This run uses the IHP SG13G2 PDK with a modified .lib file. The gates' delay, capacitance and power values were changed, so the results differ from those of the original IHP SG13G2. The other PDK files (.lef, .gds, wire RC) are unchanged.

**src/rtl/spi_io_pkg.sv**
```systemverilog
`default_nettype none
// ============================================================================
// spi_io_pkg : shared constants, parameter limits and helpers for spi_io_retimer
// Revision   : 1.0
// ============================================================================
package spi_io_pkg;

  localparam int GUARD_CNT_W      = 3;
  localparam int SS_WIDTH_MAX     = 32;
  localparam int OUT_STAGES_MIN   = 1;
  localparam int OUT_STAGES_MAX   = 4;
  localparam int IN_STAGES_MIN    = 1;
  localparam int IN_STAGES_MAX    = 3;
  localparam int GUARD_CYCLES_MAX = 7;

  function automatic bit lanes_ok(input int lanes);
    return (lanes == 1) || (lanes == 2) || (lanes == 4);
  endfunction

  // All-ones mask of the requested width: every chip select deselected.
  function automatic logic [SS_WIDTH_MAX-1:0] ss_reset_value(input int width);
    logic [SS_WIDTH_MAX-1:0] v;
    v = '0;
    for (int i = 0; i < SS_WIDTH_MAX; i++) begin
      if (i < width) v[i] = 1'b1;
    end
    return v;
  endfunction

endpackage
`default_nettype wire

```
**src/rtl/spi_io_lane_guard.sv**
```systemverilog
`default_nettype none
// ============================================================================
// spi_io_lane_guard : per-lane bus-turnaround guard counter and pad OE gating
// Revision          : 1.0
// ============================================================================
module spi_io_lane_guard
  import spi_io_pkg::*;
#(
  parameter int GUARD_CYCLES = 1
) (
  input  logic clk_i,
  input  logic rst_i,
  input  logic oe_pre_i,
  input  logic oe_q_i,
  input  logic lb_q_i,
  output logic guard_active_o,
  output logic pad_oe_o
);

  localparam logic [GUARD_CNT_W-1:0] GUARD_LOAD = GUARD_CNT_W'(GUARD_CYCLES);

  logic [GUARD_CNT_W-1:0] cnt_q;
  logic [GUARD_CNT_W-1:0] cnt_d;

  // Load when an OE rise is about to reach the pad; a low OE aborts any guard.
  always_comb begin
    cnt_d = cnt_q;
    if (oe_pre_i && !oe_q_i) begin
      cnt_d = GUARD_LOAD;
    end else if (!oe_q_i) begin
      cnt_d = '0;
    end else if (cnt_q != '0) begin
      cnt_d = cnt_q - 1'b1;
    end
  end

  always_ff @(posedge clk_i) begin
    if (rst_i) cnt_q <= '0;
    else       cnt_q <= cnt_d;
  end

  assign guard_active_o = (cnt_q != '0);
  assign pad_oe_o       = oe_q_i & ~guard_active_o & ~lb_q_i;

endmodule
`default_nettype wire

```
**src/rtl/spi_io_pipe.sv**
```systemverilog
`default_nettype none
// ============================================================================
// spi_io_pipe : generic STAGES-deep register pipe with a settable reset value
// Revision    : 1.0
// ============================================================================
module spi_io_pipe #(
  parameter int               WIDTH   = 1,
  parameter int               STAGES  = 1,
  parameter logic [WIDTH-1:0] RST_VAL = '0
) (
  input  logic             clk_i,
  input  logic             rst_i,
  input  logic [WIDTH-1:0] d_i,
  output logic [WIDTH-1:0] q_o
);

  logic [WIDTH-1:0] stage_q [STAGES];

  always_ff @(posedge clk_i) begin
    if (rst_i) begin
      for (int i = 0; i < STAGES; i++) stage_q[i] <= RST_VAL;
    end else begin
      stage_q[0] <= d_i;
      for (int i = 1; i < STAGES; i++) stage_q[i] <= stage_q[i-1];
    end
  end

  assign q_o = stage_q[STAGES-1];

endmodule
`default_nettype wire

```
**src/rtl/spi_io_retimer.sv**
```systemverilog
`default_nettype none
// ============================================================================
// spi_io_retimer : pad-side SPI/QSPI retiming with turnaround guard and loopback
// Revision       : 1.0
// ============================================================================
module spi_io_retimer
  import spi_io_pkg::*;
#(
  parameter int LANES        = 4,
  parameter int SS_WIDTH     = 1,
  parameter int OUT_STAGES   = 1,
  parameter int IN_STAGES    = 1,
  parameter int GUARD_CYCLES = 1
) (
  input  logic                io_systemClk,
  input  logic                io_systemReset,
  input  logic                spi_sclk_write,
  input  logic [SS_WIDTH-1:0] spi_ss,
  input  logic [LANES-1:0]    spi_data_write,
  input  logic [LANES-1:0]    spi_data_writeEnable,
  output logic [LANES-1:0]    spi_data_read,
  input  logic                loopback_en,
  output logic                pad_sclk_write,
  output logic [SS_WIDTH-1:0] pad_ss,
  output logic [LANES-1:0]    pad_data_write,
  output logic [LANES-1:0]    pad_data_writeEnable,
  input  logic [LANES-1:0]    pad_data_read,
  output logic [LANES-1:0]    guard_active
);

  localparam bit PARAMS_OK =
      lanes_ok(LANES) &&
      (SS_WIDTH >= 1) && (SS_WIDTH <= SS_WIDTH_MAX) &&
      (OUT_STAGES >= OUT_STAGES_MIN) && (OUT_STAGES <= OUT_STAGES_MAX) &&
      (IN_STAGES >= IN_STAGES_MIN) && (IN_STAGES <= IN_STAGES_MAX) &&
      (GUARD_CYCLES >= 0) && (GUARD_CYCLES <= GUARD_CYCLES_MAX);

  localparam logic [SS_WIDTH-1:0] SS_RST = SS_WIDTH'(ss_reset_value(SS_WIDTH));

  generate
    if (!PARAMS_OK) begin : g_param_check
      $error("spi_io_retimer: parameter out of range");
    end
  endgenerate

  logic                sclk_q;
  logic [SS_WIDTH-1:0] ss_q;
  logic [LANES-1:0]    data_q;
  logic [LANES-1:0]    oe_pre;
  logic [LANES-1:0]    oe_q;
  logic [LANES-1:0]    in_src;
  logic                lb_q;

  always_ff @(posedge io_systemClk) begin
    if (io_systemReset) lb_q <= 1'b0;
    else                lb_q <= loopback_en;
  end

  spi_io_pipe #(.WIDTH(1), .STAGES(OUT_STAGES), .RST_VAL(1'b0)) u_sclk_pipe (
    .clk_i(io_systemClk), .rst_i(io_systemReset), .d_i(spi_sclk_write), .q_o(sclk_q)
  );

  spi_io_pipe #(.WIDTH(SS_WIDTH), .STAGES(OUT_STAGES), .RST_VAL(SS_RST)) u_ss_pipe (
    .clk_i(io_systemClk), .rst_i(io_systemReset), .d_i(spi_ss), .q_o(ss_q)
  );

  spi_io_pipe #(.WIDTH(LANES), .STAGES(OUT_STAGES), .RST_VAL('0)) u_data_pipe (
    .clk_i(io_systemClk), .rst_i(io_systemReset), .d_i(spi_data_write), .q_o(data_q)
  );

  // OE pipe is split so the guard can see the value entering the last stage.
  generate
    if (OUT_STAGES == 1) begin : g_oe_direct
      assign oe_pre = spi_data_writeEnable;
    end else begin : g_oe_front
      spi_io_pipe #(.WIDTH(LANES), .STAGES(OUT_STAGES-1), .RST_VAL('0)) u_oe_front (
        .clk_i(io_systemClk), .rst_i(io_systemReset), .d_i(spi_data_writeEnable), .q_o(oe_pre)
      );
    end
  endgenerate

  spi_io_pipe #(.WIDTH(LANES), .STAGES(1), .RST_VAL('0)) u_oe_last (
    .clk_i(io_systemClk), .rst_i(io_systemReset), .d_i(oe_pre), .q_o(oe_q)
  );

  generate
    for (genvar k = 0; k < LANES; k++) begin : g_lane
      spi_io_lane_guard #(.GUARD_CYCLES(GUARD_CYCLES)) u_guard (
        .clk_i          (io_systemClk),
        .rst_i          (io_systemReset),
        .oe_pre_i       (oe_pre[k]),
        .oe_q_i         (oe_q[k]),
        .lb_q_i         (lb_q),
        .guard_active_o (guard_active[k]),
        .pad_oe_o       (pad_data_writeEnable[k])
      );
    end
  endgenerate

  assign in_src = lb_q ? data_q : pad_data_read;

  spi_io_pipe #(.WIDTH(LANES), .STAGES(IN_STAGES), .RST_VAL('0)) u_in_pipe (
    .clk_i(io_systemClk), .rst_i(io_systemReset), .d_i(in_src), .q_o(spi_data_read)
  );

  assign pad_sclk_write = sclk_q & ~lb_q;
  assign pad_ss         = ss_q | {SS_WIDTH{lb_q}};
  assign pad_data_write = data_q;

endmodule
`default_nettype wire

```
**config.mk**
```make
export PLATFORM = ihp-sg13g2
export DESIGN_NAME = spi_io_retimer
export DESIGN_NICKNAME = d
export VERILOG_FILES = /design/src/rtl/spi_io_pkg.sv /design/src/rtl/spi_io_lane_guard.sv /design/src/rtl/spi_io_pipe.sv /design/src/rtl/spi_io_retimer.sv
export SDC_FILE = /design/constraint.sdc
export NUM_CORES = 1
export LEC_CHECK = 0
export ABC_CLOCK_PERIOD_IN_PS = 1010
export BUFFER_PORTS_ARGS = -buffer_cell sg13g2_buf_2
export CAP_MARGIN = 10
export CORE_AREA = 24 24 98 101
export CTS_CLUSTER_DIAMETER = 60
export CTS_CLUSTER_SIZE = 8
export DETAILED_ROUTE_END_ITERATION = 8
export DIE_AREA = 0 0 122 125
export LIB_FILES = /design/modified/sg13g2_stdcell_typ_1p20V_25C.lib
export PLACE_DENSITY = 0.71
export SETUP_SLACK_MARGIN = 0.1
export SYNTH_ARGS = -nofsm -noshare
export SYNTH_HDL_FRONTEND = slang
export SYNTH_SLANG_ARGS = --single-unit
```
**constraint.sdc**
```tcl
create_clock -name io_systemClk -period 1.01 [get_ports io_systemClk]
set_input_delay 0.202 -clock io_systemClk [delete_from_list [all_inputs] [get_ports io_systemClk]]
set_output_delay 0.202 -clock io_systemClk [all_outputs]
set_load 0.05 [all_outputs]
```
**ihp-sg13g2_excerpts/config.mk**
```make
# From ihp-sg13g2/config.mk (excerpt)
# The design's config.mk overrides what is set with ?=.
export DONT_USE_CELLS += \
sg13g2_lgcp_1 \
sg13g2_sighold \
sg13g2_slgcp_1 \
sg13g2_dfrbp_2
export MIN_ROUTING_LAYER    ?= Metal2
export MAX_ROUTING_LAYER    ?= Metal5
```
**ihp-sg13g2_excerpts/tech.lef**
```lef
# From ihp-sg13g2/lef/sg13g2_tech.lef (excerpt)
LAYER Metal1
  TYPE ROUTING ;
  DIRECTION HORIZONTAL ;
  PITCH 0.42 ;
  WIDTH 0.16 ;
END Metal1
LAYER Metal2
  TYPE ROUTING ;
  DIRECTION VERTICAL ;
  PITCH 0.48 ;
  WIDTH 0.20 ;
END Metal2
LAYER Metal3
  TYPE ROUTING ;
  DIRECTION HORIZONTAL ;
  PITCH 0.42 ;
  WIDTH 0.20 ;
END Metal3
LAYER Metal4
  TYPE ROUTING ;
  DIRECTION VERTICAL ;
  PITCH 0.48 ;
  WIDTH 0.20 ;
END Metal4
LAYER Metal5
  TYPE ROUTING ;
  DIRECTION HORIZONTAL ;
  PITCH 0.42 ;
  WIDTH 0.20 ;
END Metal5
# From ihp-sg13g2/lef/sg13g2_stdcell.lef (excerpt)
SITE CoreSite
  CLASS CORE ;
  SIZE 0.48 BY 3.78 ;
END CoreSite
```
**ihp-sg13g2_excerpts/setRC.tcl**
```tcl
# From ihp-sg13g2/setRC.tcl (excerpt)
# kohm/um and pF/um, for estimates until the routed wires are extracted.
set_layer_rc -layer Metal2 -resistance 2.53519E-03 -capacitance 1.69121E-04
set_layer_rc -layer Metal3 -resistance 1.54329E-03 -capacitance 1.82832E-04
set_layer_rc -layer Metal4 -resistance 6.31424E-04 -capacitance 1.66454E-04
set_layer_rc -layer Metal5 -resistance 6.84051E-04 -capacitance 8.57431E-05
set_wire_rc -signal -resistance 2.07259E-03 -capacitance 1.73072E-04
set_wire_rc -clock -resistance 2.48603E-03 -capacitance 1.44812E-04
```
**ihp-sg13g2_excerpts/modified/cells.lib**
```liberty
/* Modified .lib (not the original IHP SG13G2 values) */
/* Excerpt of the modified library that the flow read. It holds, for a selection of cell families,
   the type with the most instances after synthesis of run 1. It also covers part of the worst setup
   path after layout of run 1. Delay tables are given for some arcs of that path, cut to the rows
   and columns near its slews and loads. Further tables are examples, with their first few index
   points only. Everything else is left out. */
/* /design/modified/sg13g2_stdcell_typ_1p20V_25C.lib (modified) */
library (sg13g2_stdcell_typ_1p20V_25C) {
  delay_model : table_lookup;
  capacitive_load_unit (1,pf);
  leakage_power_unit : "1pW";
  time_unit : "1ns";
  voltage_unit : "1V";
  nom_voltage : 1.2;
  power_lut_template (POWER_7x7ds1) {
    variable_1 : input_transition_time;
    variable_2 : total_output_net_capacitance;
  }
  lu_table_template (TIMING_DELAY_7x7ds1) {
    variable_1 : input_net_transition;
    variable_2 : total_output_net_capacitance;
  }
  power_lut_template (passive_POWER_7x1ds1) {
    variable_1 : input_transition_time;
  }
  cell (sg13g2_a21oi_1) {
    area : 9.072;
    cell_leakage_power : 81.2787;
    pin (Y) {
      direction : "output";
      function : "!((A1*A2)+B1)";
      max_capacitance : 0.3;
      timing () {
        related_pin : "A1";
        timing_sense : negative_unate;
        timing_type : combinational;
        cell_rise (TIMING_DELAY_7x7ds1) {
          index_1 ("0.0186, 0.0966");
          index_2 ("0.001, 0.0234");
          values ( \
            "0.0300225, 0.11437", \
            "0.0464946, 0.135144" \
          );
        }
      }
    }
    pin (A1) {
      direction : "input";
      capacitance : 0.0022303;
    }
    pin (A2) {
      direction : "input";
      capacitance : 0.00225662;
    }
    pin (B1) {
      direction : "input";
      capacitance : 0.00212993;
    }
  }
  cell (sg13g2_buf_1) {
    area : 7.2576;
    cell_leakage_power : 69.4997;
    pin (X) {
      direction : "output";
      function : "A";
      max_capacitance : 0.3;
    }
    pin (A) {
      direction : "input";
      capacitance : 0.00151647;
    }
  }
  cell (sg13g2_buf_2) {
    area : 9.072;
    pin (X) {
      direction : "output";
      function : "A";
      max_capacitance : 0.6;
      timing () {
        related_pin : "A";
        timing_sense : positive_unate;
        timing_type : combinational;
        cell_rise (TIMING_DELAY_7x7ds1) {
          index_1 ("0.0186, 0.0966");
          index_2 ("0.0468, 0.078");
          values ( \
            "0.0832933, 0.112178", \
            "0.108717, 0.13757" \
          );
        }
      }
    }
    pin (A) {
      direction : "input";
      capacitance : 0.0017549;
    }
  }
  cell (sg13g2_dfrbpq_1) {
    area : 48.9888;
    cell_leakage_power : 362.466;
    pin (Q) {
      direction : "output";
      function : "IQ";
      max_capacitance : 0.3;
      timing () {
        related_pin : "CLK";
        timing_sense : non_unate;
        timing_type : rising_edge;
        cell_fall (TIMING_DELAY_7x7ds1) {
          index_1 ("0.0186, 0.0966");
          index_2 ("0.001, 0.0234");
          values ( \
            "0.140399, 0.190297", \
            "0.174624, 0.224636" \
          );
        }
      }
    }
    pin (CLK) {
      direction : "input";
      capacitance : 0.00232653;
      internal_power () {
        rise_power (passive_POWER_7x1ds1) {
          index_1 ("0.0186, 0.0966");
          values ( \
            "0.00607574, 0.00586328" \
          );
        }
      }
    }
    pin (D) {
      direction : "input";
      capacitance : 0.00119248;
    }
    pin (RESET_B) {
      direction : "input";
      capacitance : 0.00427279;
    }
    ff (IQ,IQN) {
      clear : "RESET_B'";
      clocked_on : "CLK";
      next_state : "D";
    }
  }
  cell (sg13g2_inv_1) {
    area : 5.4432;
    cell_leakage_power : 76.8639;
    pin (Y) {
      direction : "output";
      function : "!(A)";
      max_capacitance : 0.3;
      timing () {
        related_pin : "A";
        timing_sense : negative_unate;
        timing_type : combinational;
        cell_rise (TIMING_DELAY_7x7ds1) {
          index_1 ("0.0186, 0.0966");
          index_2 ("0.001, 0.0234, 0.039");
          values ( \
            "0.0131614, 0.054334, 0.0820077", \
            "0.0254934, 0.0815226, 0.110299" \
          );
        }
      }
    }
    pin (A) {
      direction : "input";
      capacitance : 0.00298215;
    }
  }
  cell (sg13g2_nand2_1) {
    area : 7.2576;
    cell_leakage_power : 79.6207;
    pin (Y) {
      direction : "output";
      function : "!(A*B)";
      max_capacitance : 0.3;
      timing () {
        related_pin : "B";
        timing_sense : negative_unate;
        timing_type : combinational;
        cell_fall (TIMING_DELAY_7x7ds1) {
          index_1 ("0.0186, 0.0966");
          index_2 ("0.001, 0.0234, 0.039");
          values ( \
            "0.0340091, 0.12433, 0.186103", \
            "0.0579036, 0.160108, 0.222642" \
          );
        }
      }
      internal_power () {
        related_pin : "B";
        rise_power (POWER_7x7ds1) {
          index_1 ("0.0186, 0.0966, 0.174");
          index_2 ("0.001, 0.0234");
          values ( \
            "0.00138107, 0.00148553", \
            "0.00127306, 0.00138915", \
            "0.00135543, 0.00134549" \
          );
        }
      }
    }
    pin (A) {
      direction : "input";
      capacitance : 0.00288593;
    }
    pin (B) {
      direction : "input";
      capacitance : 0.00297812;
    }
  }
  cell (sg13g2_nor2_2) {
    area : 10.8864;
    pin (Y) {
      direction : "output";
      function : "!(A+B)";
      max_capacitance : 0.3;
      timing () {
        related_pin : "B";
        timing_sense : negative_unate;
        timing_type : combinational;
        cell_rise (TIMING_DELAY_7x7ds1) {
          index_1 ("0.0186, 0.0966");
          index_2 ("0.001, 0.0234");
          values ( \
            "0.0183259, 0.0585971", \
            "0.0304351, 0.0786128" \
          );
        }
      }
    }
    pin (A) {
      direction : "input";
      capacitance : 0.00400429;
    }
    pin (B) {
      direction : "input";
      capacitance : 0.00386698;
    }
  }
  cell (sg13g2_nor2b_1) {
    area : 9.072;
    cell_leakage_power : 88.5754;
    pin (Y) {
      direction : "output";
      function : "!(A+!B_N)";
      max_capacitance : 0.3;
      internal_power () {
        related_pin : "B_N";
        rise_power (POWER_7x7ds1) {
          index_1 ("0.0186, 0.0966");
          index_2 ("0.001, 0.0234");
          values ( \
            "0.00379828, 0.00394388", \
            "0.00371155, 0.00389792" \
          );
        }
      }
    }
    pin (A) {
      direction : "input";
      capacitance : 0.0020172;
    }
    pin (B_N) {
      direction : "input";
      capacitance : 0.00156349;
    }
  }
  cell (sg13g2_nor3_1) {
    area : 9.072;
    pin (Y) {
      direction : "output";
      function : "!(A+B+C)";
      max_capacitance : 0.3;
      timing () {
        related_pin : "C";
        timing_sense : negative_unate;
        timing_type : combinational;
        cell_rise (TIMING_DELAY_7x7ds1) {
          index_1 ("0.0186, 0.0966");
          index_2 ("0.001, 0.0234");
          values ( \
            "0.0324323, 0.150983", \
            "0.0471575, 0.168339" \
          );
        }
      }
    }
    pin (A) {
      direction : "input";
      capacitance : 0.00207758;
    }
    pin (B) {
      direction : "input";
      capacitance : 0.00208536;
    }
    pin (C) {
      direction : "input";
      capacitance : 0.00200014;
    }
  }
  cell (sg13g2_o21ai_1) {
    area : 9.072;
    cell_leakage_power : 134.238;
    pin (Y) {
      direction : "output";
      function : "!((A1+A2)*B1)";
      max_capacitance : 0.3;
      timing () {
        related_pin : "A1";
        timing_sense : negative_unate;
        timing_type : combinational;
        cell_rise (TIMING_DELAY_7x7ds1) {
          index_1 ("0.0186, 0.0966, 0.174");
          index_2 ("0.001, 0.0234");
          values ( \
            "0.0641678, 0.214682", \
            "0.0915344, 0.245791", \
            "0.109329, 0.272414" \
          );
        }
      }
    }
    pin (A1) {
      direction : "input";
      capacitance : 0.00286582;
    }
    pin (A2) {
      direction : "input";
      capacitance : 0.00283951;
    }
    pin (B1) {
      direction : "input";
      capacitance : 0.00272819;
    }
  }
  cell (sg13g2_or2_1) {
    area : 9.072;
    cell_leakage_power : 82.7244;
    pin (X) {
      direction : "output";
      function : "(A+B)";
      max_capacitance : 0.3;
      timing () {
        related_pin : "A";
        timing_sense : positive_unate;
        timing_type : combinational;
        cell_rise (TIMING_DELAY_7x7ds1) {
          index_1 ("0.0186, 0.0966, 0.174");
          index_2 ("0.001, 0.0234, 0.039");
          values ( \
            "0.0383294, 0.0831919, 0.112726", \
            "0.0636007, 0.108819, 0.13839", \
            "0.079898, 0.125708, 0.15525" \
          );
        }
      }
    }
    pin (A) {
      direction : "input";
      capacitance : 0.0021725;
    }
    pin (B) {
      direction : "input";
      capacitance : 0.00202147;
    }
  }
  cell (sg13g2_tiehi) {
    area : 7.2576;
    cell_leakage_power : 56.3241;
    pin (L_HI) {
      direction : "output";
      function : "1";
    }
  }
}
```
The following results are with the modified .lib, not the original.
**Cells and area after synthesis of run 1, for the excerpt's cell types**

Cells by type:

| cell type | number | total area (um^2) |
|---|---|---|
| dfrbpq_1 | 27 | 1,322.7 |
| nand2_1 | 16 | 116.1 |
| nor2b_1 | 15 | 136.1 |
| a21oi_1 | 10 | 90.7 |
| buf_1 | 8 | 58.1 |
| inv_1 | 8 | 43.5 |
| nor3_1 | 6 | 54.4 |
| or2_1 | 6 | 54.4 |
| nor2_2 | 2 | 21.8 |
| buf_2 | 2 | 18.1 |
| o21ai_1 | 2 | 18.1 |
| tiehi | 1 | 7.3 |
| types not in the excerpt (5) | 17 | 170.5 |
| total | 120 | 2,111.9 |

**Cell delays on the worst setup path of the routed design of run 1**

Loads are pin plus wire capacitance. Wire resistance can move a delay away from a plain table lookup.

- Path kind: reg-to-output
- Launch clock arrival: 0.1157 ns

Arc by arc:

| cell type | pins | edges | wire delay to the input (ns) | input slew (ns) | fanout | load capacitance (pF) | cell delay (ns) |
|---|---|---|---|---|---|---|---|
| dfrbpq_1 | CLK to Q | rise to fall | 0.0000 | 0.0298 | 3 | 0.0156 | 0.1778 |
| nor2_2 | B to Y | fall to rise | 0.0002 | 0.0510 | 3 | 0.0134 | 0.0474 |
| nand2_1 | B to Y | rise to fall | 0.0001 | 0.0441 | 2 | 0.0112 | 0.0844 |
| nor3_1 | C to Y | fall to rise | 0.0002 | 0.0721 | 1 | 0.0053 | 0.0654 |
| buf_2 | A to X | rise to rise | 0.0000 | 0.0640 | 1 | 0.0535 | 0.1036 |

- Arrival: 0.5958 ns
- Data required time: 0.8080 ns
- Path slack: 0.2122 ns

The following results are with the modified .lib, not the original.
==> results.py, run 1 <==
metrics = {
    "timing": {
        "final-setup-viol-count": 0,
        "fin_crit_sh": 0.790,
        "worst_slew_margin_rel": 0.951,
        "setup-tns-final_ns": 0,
        "layout_min_cycle_time_ns": 0.798,
        "setup_ws_ns": 0.212,
        "max_freq_mhz": 1250,
        "worst_slew_pin_slew_ns": 0.123,
        "hold_viol": 0,
        "final_max_slew_viol_count": 0,
        "timing.clock.skew_ns": 0.00179,
        "grt_setup_unrepaired": "no",
        "fanout_violations": 0,
    },
    "placed_design": {
        "dp_hpwl_mm": 3.29,
        "gp_routability_congestion": 0.532,
        "post-place-ws_ns": 0.351,
        "placement.io_buffers": 34,
    },
    "grt": {
        "first_pass_grt_wire_length_mm": 5.85,
        "grt_max_degree": 9,
        "grt_util_all_layers": 0.0357,
        "grt_antenna_before_repair": 0,
        "grt_pass1_vias": 889,
        "grt_overflow_total": 0,
    },
    "run_status": {
        "result_of_the_run": "completed",
    },
    "cts": {
        "post_cts.resized_instances": 0,
        "cts.htree.levels": 2,
        "cts.sinks": 27,
        "cts_root_buf": "buf_4",
        "cts_setup_buffers": 0,
        "cts_hold_buf": 0,
        "cts.reportedPaths.clkPinSlew_ns": 0.03,
        "cts_max_path_buffers": 2,
        "cts_made_buffers": 5,
        "clk_latency_ns": 0.12,
        "tritoncts": "built",
    },
    "setup_path": {
        "r2r_slack_ns": 0.44,
        "cp.required_ns": 0.81,
        "critical_path.max_stage_delay_ns": 0.18,
        "worst_setup_path_startpoint": "g_lane[1].u_guard.cnt_q[1]$_SDFFE_PP0P_",
        "cells_along_the_critical_path": "nor2_2 -> nand2_1 -> nor3_1 -> buf_2",
        "worst-endpoint-arrival_ns": 0.60,
        "r2r_start": "lb_q$_SDFF_PP0_",
        "path_class": "flip-flop to output pin",
        "worst_r2r_path_depth": 3,
        "crit_fanout": 3,
        "critical_path.startpoint_type": "flip-flop",
        "r2r_end": "u_in_pipe.stage_q[0][1]$_SDFF_PP0_",
        "worstSetupEndpointType": "output pin",
        "cpMaxStageDelayCell": "dfrbpq_1",
    },
    "yosys": {
        "syn_area_per_cell_um2": 17.6,
        "synthesis.yosys.warnings": 1,
        "syn-cell-area_mm2": 0.00211,
        "yosys.cell_types.count": 17,
        "ys_seq_elements": 27,
        "postSynthCellCount": 120,
        "sequential_element_share_of_the_synthesized_area": 0.626,
    },
    "detailed_routing": {
        "num_vias": 820,
        "drt_pre_antenna_iters": 4,
        "totalWireLength_mm": 3.88,
        "routed_via_density": 4.58,
        "final_routed_wire_length_divided_by_cell_count_um": 21.7,
        "post-route-drc-count": 0,
        "detail_route.iter0.violations": 65,
        "final_antenna_net_count": 0,
    },
    "die": {
        "initial_utilization": 0.398,
        "die_area_mm2": 0.0153,
        "tap_cells": 0,
        "floorplan.core_area_mm2": 0.00531,
        "top_level_ports": 35,
        "die-height_um": 125,
        "core.rowCount": 19,
        "die_w_um": 122,
    },
    "cells_and_area": {
        "areaGrowthSynthToFinish_pct": 24.7,
        "post_route_cells_drive_above_1_share": 0.246,
        "num_antenna_cells": 0,
        "nNetsFinal": 197,
    },
    "power": {
        "peakVddDrop_uv": 4770,
        "power.density_cell_area_mw_per_mm2": 502,
        "total_leakage_power_nw": 163,
    },
    "min_path": {
        "hold_depth": 2,
        "min_delay_worst_endpoint": "u_oe_last.stage_q[0][0]$_SDFF_PP0_",
        "holdCritStartpoint": "io_systemReset",
        "min_path_type": "input port to flip-flop",
    },
    "flow_run": {
        "maxCapViolations": 0,
    },
}
logic make-up after synthesis:
logic type             synth area share
buffers and inverters            0.0636
other                           0.00344
and+or+nand+nor                   0.245
DFF                               0.626
AOI/OAI and AO/OA                0.0618
how the worst max path moves through the flow:
stage | cells past startpoint | to
after floorplan | 4 | pad_data_writeEnable[2]
final | 4 | pad_data_writeEnable[1]
after CTS | 4 | pad_data_writeEnable[1]
after detailed placement | 4 | pad_data_writeEnable[1]
after global routing | 4 | pad_data_writeEnable[1]
after global placement | 4 | pad_data_writeEnable[1]
worst max-delay path, delay by kind of cell, from the launching register on:
kind          cells  cell delay, ns
buf+inv           1            0.10
flops             1            0.18
simple gates      3            0.20
cells in the final DEF, fill, tap and decap left out:
| master | Yosys | routed |
|---|---|---|
| buf_4 | 1 | 6 |
| nor2_1 | 4 | 4 |
| buf_2 | 2 | 34 |
| dfrbpq_1 | 27 | 27 |
| nor3_1 | 6 | 6 |
| nor2b_1 | 15 | 15 |
| inv_1 | 8 | 8 |
| nor2_2 | 2 | 2 |
| tiehi | 1 | 27 |
| a22oi_1 | 2 | 2 |
| nand2_1 | 16 | 16 |
| buf_1 | 8 | 4 |
| a21oi_1 | 10 | 10 |
| nand2b_1 | 8 | 8 |
| or2_1 | 6 | 6 |
| o21ai_1 | 2 | 2 |
| nor3_2 | 2 | 2 |
synth_stat cells:
cell / number / area share
a22oi_1: 2 / 0.010
buf_1: 8 / 0.027
buf_2: 2 / 0.0086
nor3_2: 2 / 0.015
nand2b_1: 8 / 0.034
nor2_2: 2 / 0.010
a21oi_1: 10 / 0.043
dfrbpq_1: 27 / 0.63
nor2_1: 4 / 0.014
tiehi: 1 / 0.0034
or2_1: 6 / 0.026
buf_4: 1 / 0.0069
nor3_1: 6 / 0.026
nand2_1: 16 / 0.055
o21ai_1: 2 / 0.0086
inv_1: 8 / 0.021
nor2b_1: 15 / 0.064
stage by stage:
step | cell area [um2] | power, mW | instances | hold slack [ns] | utilization
3_5_place_dp | 2550 | 1.00 | 173 | 0.228 | 0.480
5_1_grt | 2630 | 1.39 | 179 | 0.177 | 0.496
6_report | 2630 | 1.32 | 179 | 0.180 | 0.496
4_1_cts | 2630 | 1.34 | 179 | 0.175 | 0.496
2_1_floorplan | 2300 | 0.951 | 146 | 0.212 | -
3_3_place_gp | 2550 | 0.995 | 173 | 0.218 | 0.480
flip-flops by register name (all words and copies together) (netlist names):
register and cells:
u_sclk_pipe.stage_q 1, g_lane.u_guard.cnt_q 12, lb_q 1, u_data_pipe.stage_q 4, u_in_pipe.stage_q 4, u_ss_pipe.stage_q 1
u_oe_last.stage_q 4
report_power, final:
| group | total, mW | internal, mW | switching (mW) |
|---|---|---|---|
| clock network | 0.329 | 0.144 | 0.185 |
| registers | 0.830 | 0.817 | 0.0135 |
| logic | 0.163 | 0.0499 | 0.113 |
per-layer routing:
metal   vias up  routed length (um)  part of all wire  GRT usage
Metal3        4                1650              0.43     0.0554
Metal4        0                  21            0.0054          0
Metal1      486                   -                 -          -
Metal5        -                   0                 0          0
Metal2      330                2210              0.57     0.0910
cell type report:
cell class	count	area (um2)
fill	321	2670
sequential	27	1320
tie	27	196
timing repair buffer	38	337
multi-input combinational	73	648
inverter	8	43.5
clock buffer	6	87.1
Note: power is estimated with default switching activity, not from simulation.
==> inputs of run 2 (changes only) <==
--- a/config.mk
+++ b/config.mk
@@ -5,7 +5,7 @@
 export SDC_FILE = /design/constraint.sdc
 export NUM_CORES = 1
 export LEC_CHECK = 0
-export ABC_CLOCK_PERIOD_IN_PS = 1010
+export ABC_CLOCK_PERIOD_IN_PS = 800
 export BUFFER_PORTS_ARGS = -buffer_cell sg13g2_buf_2
 export CAP_MARGIN = 10
 export CORE_AREA = 24 24 98 101
==> constraint.sdc (replaced) <==
create_clock -name io_systemClk -period 0.8 [get_ports io_systemClk]
set_input_delay 0.16 -clock io_systemClk [delete_from_list [all_inputs] [get_ports io_systemClk]]
set_output_delay 0.16 -clock io_systemClk [all_outputs]
set_load 0.05 [all_outputs]
The following results are with the modified .lib, not the original.
==> run 2 against run 1 <==
First-iteration DRC count shrank 18%. Worst setup slack worse by 0.13 ns. Hold slack worse by 0.041 ns. Sequential share of layout area fell by 3.0 points. Via count is 4.9% higher.
==> results.py, run 2 (same netlist as run 1, synthesis figures left out) <==
metrics = {
    "run_status": {
        "result_of_the_run": "completed",
    },
    "cells_and_area": {
        "fin_area_mm2": 0.00284,
        "area_occupied_by_multi_input_gates_um2": 670,
        "areaGrowthSynthToFinish_pct": 34.4,
        "instances_no_fill": 191,
        "num_antenna_cells": 0,
        "final_util": 0.535,
        "final_cell_mix": "buf_2, tiehi, dfrbpq_1",
        "post_route_cells_drive_above_1_share": 0.298,
        "nNetsFinal": 209,
        "layout.cells.most_common": "buf_2",
        "fillers": 302,
        "registers.top_by_ff_count": "g_lane.u_guard.cnt_q",
        "flip_flop_count_of_the_largest_register_after_layout": 12,
        "area.sequential_mm2": 0.00134,
    },
    "setup_path": {
        "critical_path.startpoint_type": "flip-flop",
        "cp.required_ns": 0.64,
        "r2r_start": "lb_q$_SDFF_PP0_",
        "worst-endpoint-arrival_ns": 0.55,
        "worstSetupEndpointType": "output pin",
        "crit_fanout": 3,
        "path_class": "flip-flop to output pin",
        "worst_r2r_path_depth": 3,
        "r2r_slack_ns": 0.26,
        "r2r_end": "u_in_pipe.stage_q[0][1]$_SDFF_PP0_",
    },
    "timing": {
        "final_max_slew_viol_count": 0,
        "layout_min_cycle_time_ns": 0.713,
        "grt_setup_unrepaired": "yes",
        "hold_viol": 0,
        "setup-tns-final_ns": 0,
        "max_freq_mhz": 1400,
        "fin_crit_sh": 0.891,
        "worst_slew_margin_rel": 0.966,
        "final-setup-viol-count": 0,
        "fanout_violations": 0,
        "worst_slew_pin_slew_ns": 0.0858,
        "timing.clock.skew_ns": 0.000377,
    },
    "detailed_routing": {
        "route.layer.metal2.wl_mm": 2.39,
        "drt_pre_antenna_iters": 4,
        "num_vias": 860,
        "detail_route.iter0.violations": 53,
        "final_routed_wire_length_divided_by_cell_count_um": 21.5,
        "totalWireLength_mm": 4.11,
        "post-route-drc-count": 0,
        "final_antenna_net_count": 0,
        "metal4RoutedLength_um": 6,
        "routed_via_density": 4.50,
        "metal3_length_mm": 1.72,
    },
    "placed_design": {
        "placement.cell_area_mm2": 0.00255,
        "placement.io_buffers": 34,
        "gp_routability_congestion": 0.545,
        "placed_cells_incl_taps": 174,
        "dp_hpwl_mm": 3.27,
    },
    "cts": {
        "cts_hold_buf": 0,
        "cts_max_path_buffers": 2,
        "cts_made_buffers": 5,
        "cts.htree.levels": 2,
        "clk_latency_ns": 0.12,
        "cts.sinks": 27,
        "cts_root_buf": "buf_4",
        "tritoncts": "built",
        "cts.reportedPaths.clkPinSlew_ns": 0.03,
    },
    "grt": {
        "grt_max_degree": 9,
        "grt_overflow_total": 0,
        "grt_pass1_vias": 915,
        "groute.layer.metal3.usage": 0.0593,
        "grt_antenna_before_repair": 0,
        "first_pass_grt_wire_length_mm": 6.16,
        "grt_most_used_layer": "Metal2",
        "groute.layer.metal2.usage": 0.0968,
        "grt_util_all_layers": 0.0381,
        "global_route.usage.metal4": 0,
    },
    "die": {
        "core.rowCount": 19,
        "die_w_um": 122,
        "die_area_mm2": 0.0153,
        "floorplan.core_area_mm2": 0.00531,
        "die-height_um": 125,
        "top_level_ports": 35,
        "initial_utilization": 0.398,
        "tap_cells": 0,
    },
    "flow_run": {
        "maxCapViolations": 0,
    },
    "min_path": {
        "min_delay_worst_endpoint": "u_data_pipe.stage_q[0][1]$_SDFF_PP0_",
        "hold_depth": 2,
        "min_path_type": "input port to flip-flop",
        "holdCritStartpoint": "spi_data_write[1]",
    },
    "power": {
        "power.density_cell_area_mw_per_mm2": 600,
        "total_leakage_power_nw": 156,
        "total_power_mw": 1.70,
        "peakVddDrop_uv": 6060,
    },
}
run 2: cell types whose count changed in the layout (fill, tap and decap cells not counted):
| cell | before | now |
|---|---|---|
| buf_4 | 6 | 7 |
| nor3_2 | 2 | 4 |
| buf_8 | 0 | 5 |
| nor3_1 | 6 | 4 |
| dfrbpq_2 | 0 | 9 |
| nand2_1 | 16 | 14 |
| dfrbpq_1 | 27 | 18 |
| buf_1 | 4 | 16 |
| buf_2 | 34 | 28 |
| nand2_2 | 0 | 2 |
run 2: layer usage:
layer,part of all wire,vias to the layer above
Metal3,0.42,2
Metal1,-,507
Metal2,0.58,351
Metal4,0.0015,0
Metal5,0,-
run 2: cell type report:
type | instances | area share
sequential | 27 | 0.472
clock buffer | 6 | 0.0307
inverter | 8 | 0.0153
timing repair buffer | 50 | 0.177
tie | 27 | 0.0691
multi-input combinational | 73 | 0.236
run 2: stage by stage:
stage | setup slack [ns] | hold slack [ns]
floorplan | 0.195 | 0.212
global placement | 0.195 | 0.218
detailed placement | 0.179 | 0.226
CTS | 0.0784 | 0.134
global route | 0.0482 | 0.131
finish | 0.0868 | 0.139
run 2: worst max-delay path: stages, from the launching register on:
cell      delay [ns]
dfrbpq_2        0.17
or2_1           0.08
or2_1           0.08
nor3_2          0.05
buf_8           0.06
run 2: how the worst max path moves through the flow:
stage                                                  startpoint                       to  slack (ns)
after global routing      g_lane[2].u_guard.cnt_q[1]$_SDFFE_PP0P_  pad_data_writeEnable[2]        0.05
final                     g_lane[2].u_guard.cnt_q[1]$_SDFFE_PP0P_  pad_data_writeEnable[2]        0.09
after CTS                 g_lane[2].u_guard.cnt_q[2]$_SDFFE_PP0P_  pad_data_writeEnable[2]        0.08
after floorplan           g_lane[2].u_guard.cnt_q[2]$_SDFFE_PP0P_  pad_data_writeEnable[2]        0.19
after global placement    g_lane[1].u_guard.cnt_q[0]$_SDFFE_PP0P_  pad_data_writeEnable[1]        0.19
after detailed placement  g_lane[2].u_guard.cnt_q[2]$_SDFFE_PP0P_  pad_data_writeEnable[2]        0.18
run 2: timing repair:
item / CTS / global route
gates resized for setup: 10 / 14
setup buffers: 3 / 8
cloned: 0 / 0
pin swaps: 1 / 6
endpoints found under the setup margin: 6 / 6
run 2: where the power goes:
part	switching (mW)	total, mW	internal, mW
clock network	0.243	0.425	0.182
logic	0.149	0.227	0.0780
registers	0.0178	1.05	1.03
total	0.409	1.70	1.29
